**config.mk**
```make
export PLATFORM = ihp-sg13g2
export DESIGN_NAME = otp_stream_cypher
export DESIGN_NICKNAME = d
export VERILOG_FILES = /design/src/rtl/otp_stream_cypher.sv
export SDC_FILE = /design/constraint.sdc
export NUM_CORES = 1
export LEC_CHECK = 0
export ABC_AREA = 1
export ABC_CLOCK_PERIOD_IN_PS = 1100
export BUFFER_PORTS_ARGS = -buffer_cell sg13g2_buf_2
export CORE_UTILIZATION = 45
export DETAILED_ROUTE_END_ITERATION = 16
export HOLD_SLACK_MARGIN = 0.08
export PLACE_DENSITY = 0.69
export SYNTH_ARGS = -nofsm -noshare
export SYNTH_HDL_FRONTEND = slang
export SYNTH_SLANG_ARGS = --single-unit
```
**constraint.sdc**
```tcl
create_clock -name clk -period 1.1 [get_ports clk]
set_clock_uncertainty 0.1 [all_clocks]
set_input_delay 0.11 -clock clk [delete_from_list [all_inputs] [get_ports clk]]
set_output_delay 0.11 -clock clk [all_outputs]
set_load 0.02 [all_outputs]
```
**src/rtl/otp_stream_cypher.sv**
```systemverilog
// Key-XOR stream cipher: one KEY_W block per cycle MSB-first, optional per-block key rotation.
// Latency NBLK cycles accept-to-out_valid; result held in DONE until out_ready, no request queuing.
module otp_stream_cypher #(
   parameter int KEY_W = 16,
   parameter int MSG_W = 240
) (
   input  logic             clk,
   input  logic             rst_n,
   input  logic             in_valid,
   output logic             in_ready,
   input  logic [MSG_W-1:0] msg,
   input  logic [KEY_W-1:0] key,
   input  logic             rotate,
   output logic             out_valid,
   input  logic             out_ready,
   output logic [MSG_W-1:0] out,
   output logic             busy
);

   localparam int NBLK  = MSG_W / KEY_W;
   localparam int CNT_W = (NBLK > 1) ? $clog2(NBLK) : 1;
   localparam logic [CNT_W-1:0] LAST = CNT_W'(NBLK - 1);

   generate
      if ((MSG_W % KEY_W) != 0 || NBLK < 1) begin : g_bad_params
         $error("otp_stream_cypher: MSG_W must be a non-zero multiple of KEY_W");
      end
   endgenerate

   typedef enum logic [1:0] {
      IDLE = 2'd0,
      RUN  = 2'd1,
      DONE = 2'd2
   } state_t;

   state_t           state_q;
   state_t           state_d;
   logic [MSG_W-1:0] msg_q;
   logic [MSG_W-1:0] acc_q;
   logic [MSG_W-1:0] out_q;
   logic [KEY_W-1:0] key_q;
   logic             mode_q;
   logic [CNT_W-1:0] cnt_q;

   logic [KEY_W-1:0] xor_blk;
   logic [KEY_W-1:0] key_rot;
   logic [MSG_W-1:0] acc_next;

   assign xor_blk  = msg_q[MSG_W-1 -: KEY_W] ^ key_q;
   // Written with shifts so a 1-bit key still elaborates cleanly.
   assign key_rot  = (key_q << 1) | (key_q >> (KEY_W - 1));
   assign acc_next = (acc_q << KEY_W) | MSG_W'(xor_blk);

   always_ff @(posedge clk or negedge rst_n) begin
      if (!rst_n) begin
         state_q <= IDLE;
      end else begin
         state_q <= state_d;
      end
   end

   always_comb begin
      state_d = state_q;
      case (state_q)
         IDLE:    if (in_valid) state_d = RUN;
         RUN:     if (cnt_q == LAST) state_d = DONE;
         DONE:    if (out_ready) state_d = IDLE;
         default: state_d = IDLE;
      endcase
   end

   always_ff @(posedge clk or negedge rst_n) begin
      if (!rst_n) begin
         msg_q  <= '0;
         acc_q  <= '0;
         out_q  <= '0;
         key_q  <= '0;
         mode_q <= 1'b0;
         cnt_q  <= '0;
      end else begin
         case (state_q)
            IDLE: begin
               if (in_valid) begin
                  msg_q  <= msg;
                  key_q  <= key;
                  mode_q <= rotate;
                  acc_q  <= '0;
                  cnt_q  <= '0;
               end
            end
            RUN: begin
               msg_q <= msg_q << KEY_W;
               acc_q <= acc_next;
               cnt_q <= cnt_q + CNT_W'(1);
               if (mode_q) key_q <= key_rot;
               if (cnt_q == LAST) out_q <= acc_next;
            end
            default: ;
         endcase
      end
   end

   assign in_ready  = (state_q == IDLE);
   assign out_valid = (state_q == DONE);
   assign busy      = (state_q != IDLE);
   assign out       = out_q;

endmodule

```
==> results.ini, run 1 <==
[layout]
drive_above_1_share_pct = 31.12
finalNonFillerCells = 5252
syn2layout_area_growth_pct = 43.13
nets = 5508

[synth]
ys_seq_area_share_pct = 58.38
synth.area.top_cells = dfrbpq_1 58%, nand2_1 26%, nand3_1 3.9%, o21ai_1 3.6%, inv_1 2.2%
yosys_warnings = 1
yosysUniqueCellTypes = 18
synthesis.nets = 4175
ys_ff_latch = 727
synth_top_area_share_pct = 58.38
netlist_instances = 3914
syn_area_um2 = 61010
avgSynthCellArea_um2 = 15.59
yosysTopAreaCell = dfrbpq_1

[grt]
grt_use_metal3_pct = 19.10
busiest_layer = Metal2
grt_pass1_wl_um = 229500
antenna_found_initial = 3
track_usage_pct = 12.03
grt_use_metal4_pct = 0.8067
grt_max_degree = 17
grt_pass1_vias = 30500
grt_use_metal2_pct = 29.19
grt-ovfl-total = 0

[route]
ant_nets = 0
wirelength_um = 162200
firstDrtPassIters = 5
wl_per_cell_um = 30.88
drcViolationCount = 0
vias_per_cell = 5.855
dr.first_iter.drc_count = 2081
num_vias = 30750

[cts]
clk_latency_ns = 0.37
cts_tree = built
clock_tree.root_cell = buf_16
cts_buffer_depth = 3
htreeDepth = 4
clock_sinks = 727
clkSlewWorstSetupHoldPaths_ns = 0.03
cts_buffers = 108

[floorplan]
n_tap_cell = 0
ios = 504
fp.dieW_um = 403.2
start_util_pct = 45.25
die_h_um = 403.2
core_area_um2 = 134800
core.rowCount = 97
fp.dieArea_um2 = 162600

[worst_setup_path]
crit_type = flop to flop
reg2reg_slack_ns = -0.16
cp_cell_sequence = inv_2, nor2_2, buf_8, buf_8, buf_16, buf_8, buf_2, nand3_1, nand2_1
critPathArrivalTime_ns = 1.38
endpoint_kind = flop
slowest_delay_ns = 0.20
crit_path_frequent_cell = buf_8
cp_max_fo = 8
crit_buf_inv = 6
crit_family = buffers and inverters
required_ns = 1.23
crit_slowest_cell = dfrbpq_2
cp-start-kind = flop

[sta]
setup-tns-final_ns = -28.83
relSlewSlack_pct = 82.70
maxSlewViolCount = 0
rsz0062_at_grt = true
drv_fanout = 1
setup_slack_ns = -0.1561
finalHoldViolations = 0
tightest_slew_ns = 0.4339
timing.final.crit_period_ns = 1.256
max_freq_mhz = 796.1
period_share_pct = 114.2
setup_violations = 646

[power_and_ir_drop]
p_sw_share_pct = 28.01
p_switching_mw = 33.84
ir_drop_mv = 30.17
p_per_area_nw_per_um2 = 1383
p_clk_share_pct = 18.9
pwr-share-comb_pct = 35.0
power.total_mw = 120.8
p_leak_nw = 3897
seqPwrFrac_pct = 46.1
internal-power_mw = 86.94

[placement]
numPortBuffers = 503
dp_hpwl_um = 111100
place_congestion = 0.5946
dp_cells = 4832

[run_status]
violations = fanout limit, setup timing
status = complete, but fails checks

[min_path]
hold_class = input port to asynchronous set/reset pin

[job]
maxCapViolations = 0

[repair_timing]
action                                  in CTS  in global routing
hold buffers                               260                  0
resized for setup                          268                661
gates cloned                                 0                  0
endpoints found under the setup margin     734                788
setup buffers                               19                 35
pin swaps                                   16                 67
endpoints found under the hold margin      259                  0
[layout by cell type, fill, tap and decap left out, types with 2 or more instances in the layout]
master | synthesis | final
nand2b_1 | 3 | 3
nand2_2 | 3 | 503
buf_4 | 64 | 53
buf_2 | 121 | 619
dfrbpq_2 | 0 | 2
buf_8 | 56 | 206
o21ai_1 | 243 | 243
buf_16 | 1 | 241
buf_1 | 6 | 205
xor2_1 | 16 | 16
nor2_2 | 4 | 5
nand3_1 | 260 | 260
dlygate4sd3_1 | 0 | 260
inv_1 | 245 | 244
inv_2 | 2 | 3
nor2_1 | 4 | 3
dfrbpq_1 | 727 | 725
nand2_1 | 2157 | 1657
[logic make-up after synthesis]
logic type	after synthesis	synth area share [%]
buffers and inverters	495	7.843
and+or+nand+nor	2432	29.77
DFF	727	58.38
xor gates and xnor gates	16	0.3807
AOI/OAI and AO/OA	244	3.628
[metal layers]
metal   vias to the layer above  share of wire (%)  wire [um]
Metal5                        -               0.12        198
Metal2                    14130                 51      82350
Metal3                     1233                 43      69770
Metal1                    15360                  -          -
Metal4                       26                6.1       9841
[registers in the layout, summed over array words and instances (netlist names)]
signal	cells
acc_q	224
cnt_q	4
key_q	16
mode_q	1
msg_q	240
out	240
state_q	2
[cells in the mapped netlist]
master    instances
a21oi_1           1
buf_1             6
buf_16            1
buf_2           121
buf_4            64
buf_8            56
dfrbpq_1        727
inv_1           245
inv_2             2
nand2_1        2157
nand2_2           3
nand2b_1          3
nand3_1         260
nor2_1            4
nor2_2            4
nor3_2            1
o21ai_1         243
xor2_1           16
[worst reg2reg max path: stages, from the launching register on]
cell and delay (ns):
dfrbpq_2 0.20, inv_2 0.03, nor2_2 0.10, buf_8 0.12
buf_8 0.11, buf_16 0.10, buf_8 0.08, buf_2 0.08
nand3_1 0.13, nand2_1 0.09
[through the flow]
| stage | setup slack (ns) | hold slack (ns) | utilization, % | instance area (um2) |
|---|---|---|---|---|
| after floorplan | 0.04092 | 0.1070 | - | 61010 |
| after global placement | -0.1311 | 0.1743 | 52.77 | 71140 |
| after detailed placement | -0.4809 | 0.1762 | 52.83 | 71230 |
| after CTS | -0.1127 | 0.1195 | 61.24 | 82560 |
| after global routing | -0.2064 | -0.04990 | 64.77 | 87320 |
| final | -0.1561 | 0.1043 | 64.77 | 87320 |
[cell type report]
class / count / area [um2]
fillers: 6033 / 47490
flip-flops and latches: 727 / 35620
repair buffers: 1471 / 22780
multi-input cells: 2692 / 22430
clock buffers: 113 / 5126
inverters: 247 / 1355
clock inverters: 1 / 5.443
diodes: 1 / 5.443
[final timing paths]
kind / startpoint / end / depth (start not counted)
worst min register to register: out[74] / out[74] / 2
worst max-delay path: state_q[0] / out[127] / 9
worst max register to register: state_q[0] / out[127] / 9
worst min-delay path: rst_n / msg_q[177] / 2
max in group asynchronous: rst_n / out[73] / 5
min in group clk: in_valid / msg_q[10] / 7
[power by group through the flow]
stage	clock network, mW	registers [mW]	logic, mW
after floorplan	0	55.4	16.6
after global placement	0	55.4	30.8
after detailed placement	0	55.5	31.5
after CTS	22.9	55.4	35.0
after global routing	23.9	56.5	45.4
final	22.9	55.7	42.2
Power figures use the tool's default switching activity.
==> inputs of run 2 (changes only) <==
--- a/config.mk
+++ b/config.mk
@@ -8,10 +8,12 @@
 export ABC_AREA = 1
 export ABC_CLOCK_PERIOD_IN_PS = 1100
 export BUFFER_PORTS_ARGS = -buffer_cell sg13g2_buf_2
+export CORE_ASPECT_RATIO = 1.75
 export CORE_UTILIZATION = 45
 export DETAILED_ROUTE_END_ITERATION = 16
 export HOLD_SLACK_MARGIN = 0.08
 export PLACE_DENSITY = 0.69
+export SKIP_LAST_GASP = 1
 export SYNTH_ARGS = -nofsm -noshare
 export SYNTH_HDL_FRONTEND = slang
 export SYNTH_SLANG_ARGS = --single-unit
==> constraint.sdc (replaced) <==
create_clock -name clk -period 1.1 [get_ports clk]
set_clock_uncertainty 0.1 [all_clocks]
set_input_delay 0.055 -clock clk [delete_from_list [all_inputs] [get_ports clk]]
set_output_delay 0.055 -clock clk [all_outputs]
set_load 0.02 [all_outputs]
==> run 2 against run 1 <==
Net effect:
- the run still ends with fanout limit, setup timing unresolved
- non-clock buffer count rose by 13
- die area rose by 0.63%
- routed wire length rose by 6.6%
- combinational power fell by 2%
- register-to-register slack got worse by 0.06 ns
- worst hold slack improved by 0.048 ns
- critical path depth rose by 3
- global-route usage rose by 0.53 points
- final cell count rose by 0.23%
- setup slack got worse by 0.062 ns
- largest cell class unchanged
- highest routed layer unchanged
==> results.ini, run 2 (synthesized netlist as in run 1, its figures left out) <==
[placement]
numPortBuffers = 503  ; unchanged
place_congestion = 0.6018  ; +1.2%
dp_cells = 4834  ; +0.041%
dp_hpwl_um = 117200  ; +5.5%

[worst_setup_path]
crit_family = buffers and inverters
required_ns = 1.21  ; -0.02 ns
cp_max_fo = 5  ; -3
cp-start-kind = flop
crit_slowest_cell = dfrbpq_2
endpoint_kind = flop
slowest_delay_ns = 0.20  ; about the same
crit_type = flop to flop
critPathArrivalTime_ns = 1.43  ; +0.05 ns
crit_buf_inv = 7  ; +1
cp_cell_sequence = buf_2, nand2_2, buf_8, buf_16, buf_16, buf_16, buf_1, buf_8, nand2_1, nand2_1, nand2_1, nand2_1
crit_path_frequent_cell = nand2_1

[layout]
fillers = 6055  ; +0.36%
final_common_cell = nand2_1
n_antenna_cell = 0  ; -1
finalNonFillerCells = 5264  ; +0.23%
drive_above_1_share_pct = 27.51  ; -3.6 points
multi_input_area_um2 = 21770  ; -2.9%
nets = 5521  ; +0.24%
mostFrequentLayoutCells = 1,839 x nand2_1, 724 x dfrbpq_1, 630 x buf_2, 321 x nand2_2, 271 x dlygate4sd3_1
fin_util_pct = 63.37  ; -1.4 points
syn2layout_area_growth_pct = 39.68
regArea_um2 = 35620  ; about the same

[route]
metal2Wirelength_um = 85530  ; +3.9%
ant_nets = 0  ; unchanged
drcViolationCount = 0  ; unchanged
dr.first_iter.drc_count = 2638  ; +27%
wl_metal4_um = 16700  ; +70%
firstDrtPassIters = 5  ; unchanged
wl_per_cell_um = 32.84  ; +6.4%
wirelength_um = 172900  ; +6.6%
vias_per_cell = 6.144  ; +4.9%
dr_wl_metal3_um = 70390  ; +0.88%
num_vias = 32340  ; +5.2%

[grt]
antenna_found_initial = 0  ; -3
busiest_layer = Metal2
grt_pass1_vias = 30850  ; +1.2%
grt_use_metal3_pct = 18.68  ; -0.42 points
grt-ovfl-total = 0  ; unchanged
track_usage_pct = 12.56  ; +0.53 points
grt_use_metal4_pct = 1.032  ; +0.23 points
grt_use_metal2_pct = 31.71  ; +2.5 points
grt_max_degree = 17  ; unchanged
grt_pass1_wl_um = 237500  ; +3.5%

[cts]
cts_buffer_depth = 3  ; unchanged
htreeDepth = 4  ; unchanged
clock_tree.root_cell = buf_16
cts_buffers = 108  ; unchanged
clkSlewWorstSetupHoldPaths_ns = 0.03  ; about the same
clock_sinks = 727  ; unchanged
cts_tree = built
clk_latency_ns = 0.34  ; -0.03 ns

[power_and_ir_drop]
power.total_mw = 119.9  ; -0.71%
ir_drop_mv = 31.45  ; +4.3%
pwr-share-comb_pct = 34.4  ; -0.6 points
p_switching_mw = 34.37  ; +1.6%
p_leak_nw = 3971  ; +1.9%
seqPwrFrac_pct = 46.7  ; +0.6 points
p_clk_share_pct = 19.0  ; about the same
p_sw_share_pct = 28.66  ; +0.65 points
internal-power_mw = 85.55  ; -1.6%
p_per_area_nw_per_um2 = 1407  ; +1.7%

[floorplan]
start_util_pct = 45.37  ; +0.12 points
core_area_um2 = 134500  ; -0.26%
core.rowCount = 128  ; +32%
n_tap_cell = 0  ; unchanged
die_h_um = 522.1  ; +29%
fp.dieArea_um2 = 163600  ; +0.63%
fp.dieW_um = 313.3  ; -22%
ios = 504  ; unchanged

[sta]
max_freq_mhz = 758.4  ; -4.7%
timing.final.crit_period_ns = 1.319  ; +0.06249 ns
setup-tns-final_ns = -47.14  ; -18.30 ns
setup_slack_ns = -0.2186  ; -0.06249 ns
drv_fanout = 1  ; unchanged
tightest_slew_ns = 0.2592  ; -0.1747 ns
setup_violations = 698  ; +8.0%
finalHoldViolations = 0  ; unchanged
relSlewSlack_pct = 89.66  ; +7.0 points
period_share_pct = 119.9  ; +5.7 points
rsz0062_at_grt = true
maxSlewViolCount = 0  ; unchanged

[run_status]
status = complete, but fails checks
violations = fanout limit, setup timing

[job]
maxCapViolations = 0  ; unchanged

[min_path]
hold_class = input port to asynchronous set/reset pin

## run 2: cell types whose count changed in the layout (fill, tap and decap cells not counted), moves of 6 or more
cell | previous run | this run
buf_16 | 241 | 183
nand2_2 | 503 | 321
nand2_1 | 1657 | 1839
buf_8 | 206 | 233
buf_4 | 53 | 69
buf_2 | 619 | 630
dlygate4sd3_1 | 260 | 271
buf_1 | 205 | 211
## run 2: per-layer routing
layer,share of wire (%),up-vias
Metal1,-,15380
Metal2,49,15070
Metal3,41,1860
Metal4,9.7,36
Metal5,0.16,-
## run 2: worst paths after layout
check	startpoint	endpoint	slack (ns)	cells after the start
min	rst_n	msg_q[14]	0.15	4
max in group asynchronous	rst_n	out[4]	-0.09	7
min in group clk	msg[13]	msg_q[13]	0.16	4
min reg2reg	out[97]	out[97]	0.18	2
max	state_q[0]	msg_q[87]	-0.22	12
max reg2reg	state_q[0]	msg_q[87]	-0.22	12
## run 2: worst reg2reg max path, stage delays in order (launching register included)
cell      delay, ns
dfrbpq_2       0.20
buf_2          0.08
nand2_2        0.07
buf_8          0.11
buf_16         0.08
buf_16         0.08
buf_16         0.07
buf_1          0.08
buf_8          0.08
nand2_1        0.05
nand2_1        0.07
nand2_1        0.05
nand2_1        0.08
## run 2: repair_timing
item / in CTS / in global routing
endpoints found under the setup margin: 719 / 747
setup buffers: 26 / 28
resized for setup: 412 / 297
hold buffers: 271 / 0
cloned: 0 / 0
hold endpoints to repair: 297 / 0
pin swaps: 54 / 39
## run 2: cell type report
cell class                 count  area share (%)
sequential                   727           41.80
inverter                     247           1.588
multi-input combinational   2692           25.54
timing repair buffer        1484           25.05
clock inverter                 1        0.006388
clock buffer                 113           6.015
## run 2: power by group through the flow
stage | sequential, mW | clock, mW | combinational, mW
4_1_cts | 55.7 | 22.7 | 36.4
2_1_floorplan | 55.4 | 0 | 16.6
3_5_place_dp | 55.8 | 0 | 30.8
5_1_grt | 56.7 | 23.7 | 44.2
6_report | 56.0 | 22.8 | 41.2
3_3_place_gp | 55.7 | 0 | 30.1
## run 2: stage by stage
stage | hold slack [ns] | cell area [um2] | worst slack (ns)
floorplan | 0.05201 | 61010 | 0.04092
global placement | 0.1221 | 70450 | -0.1312
detailed placement | 0.1288 | 70580 | -0.3938
CTS | 0.08102 | 83110 | -0.1230
global route | 0.08400 | 85220 | -0.2886
finish | 0.1528 | 85220 | -0.2186
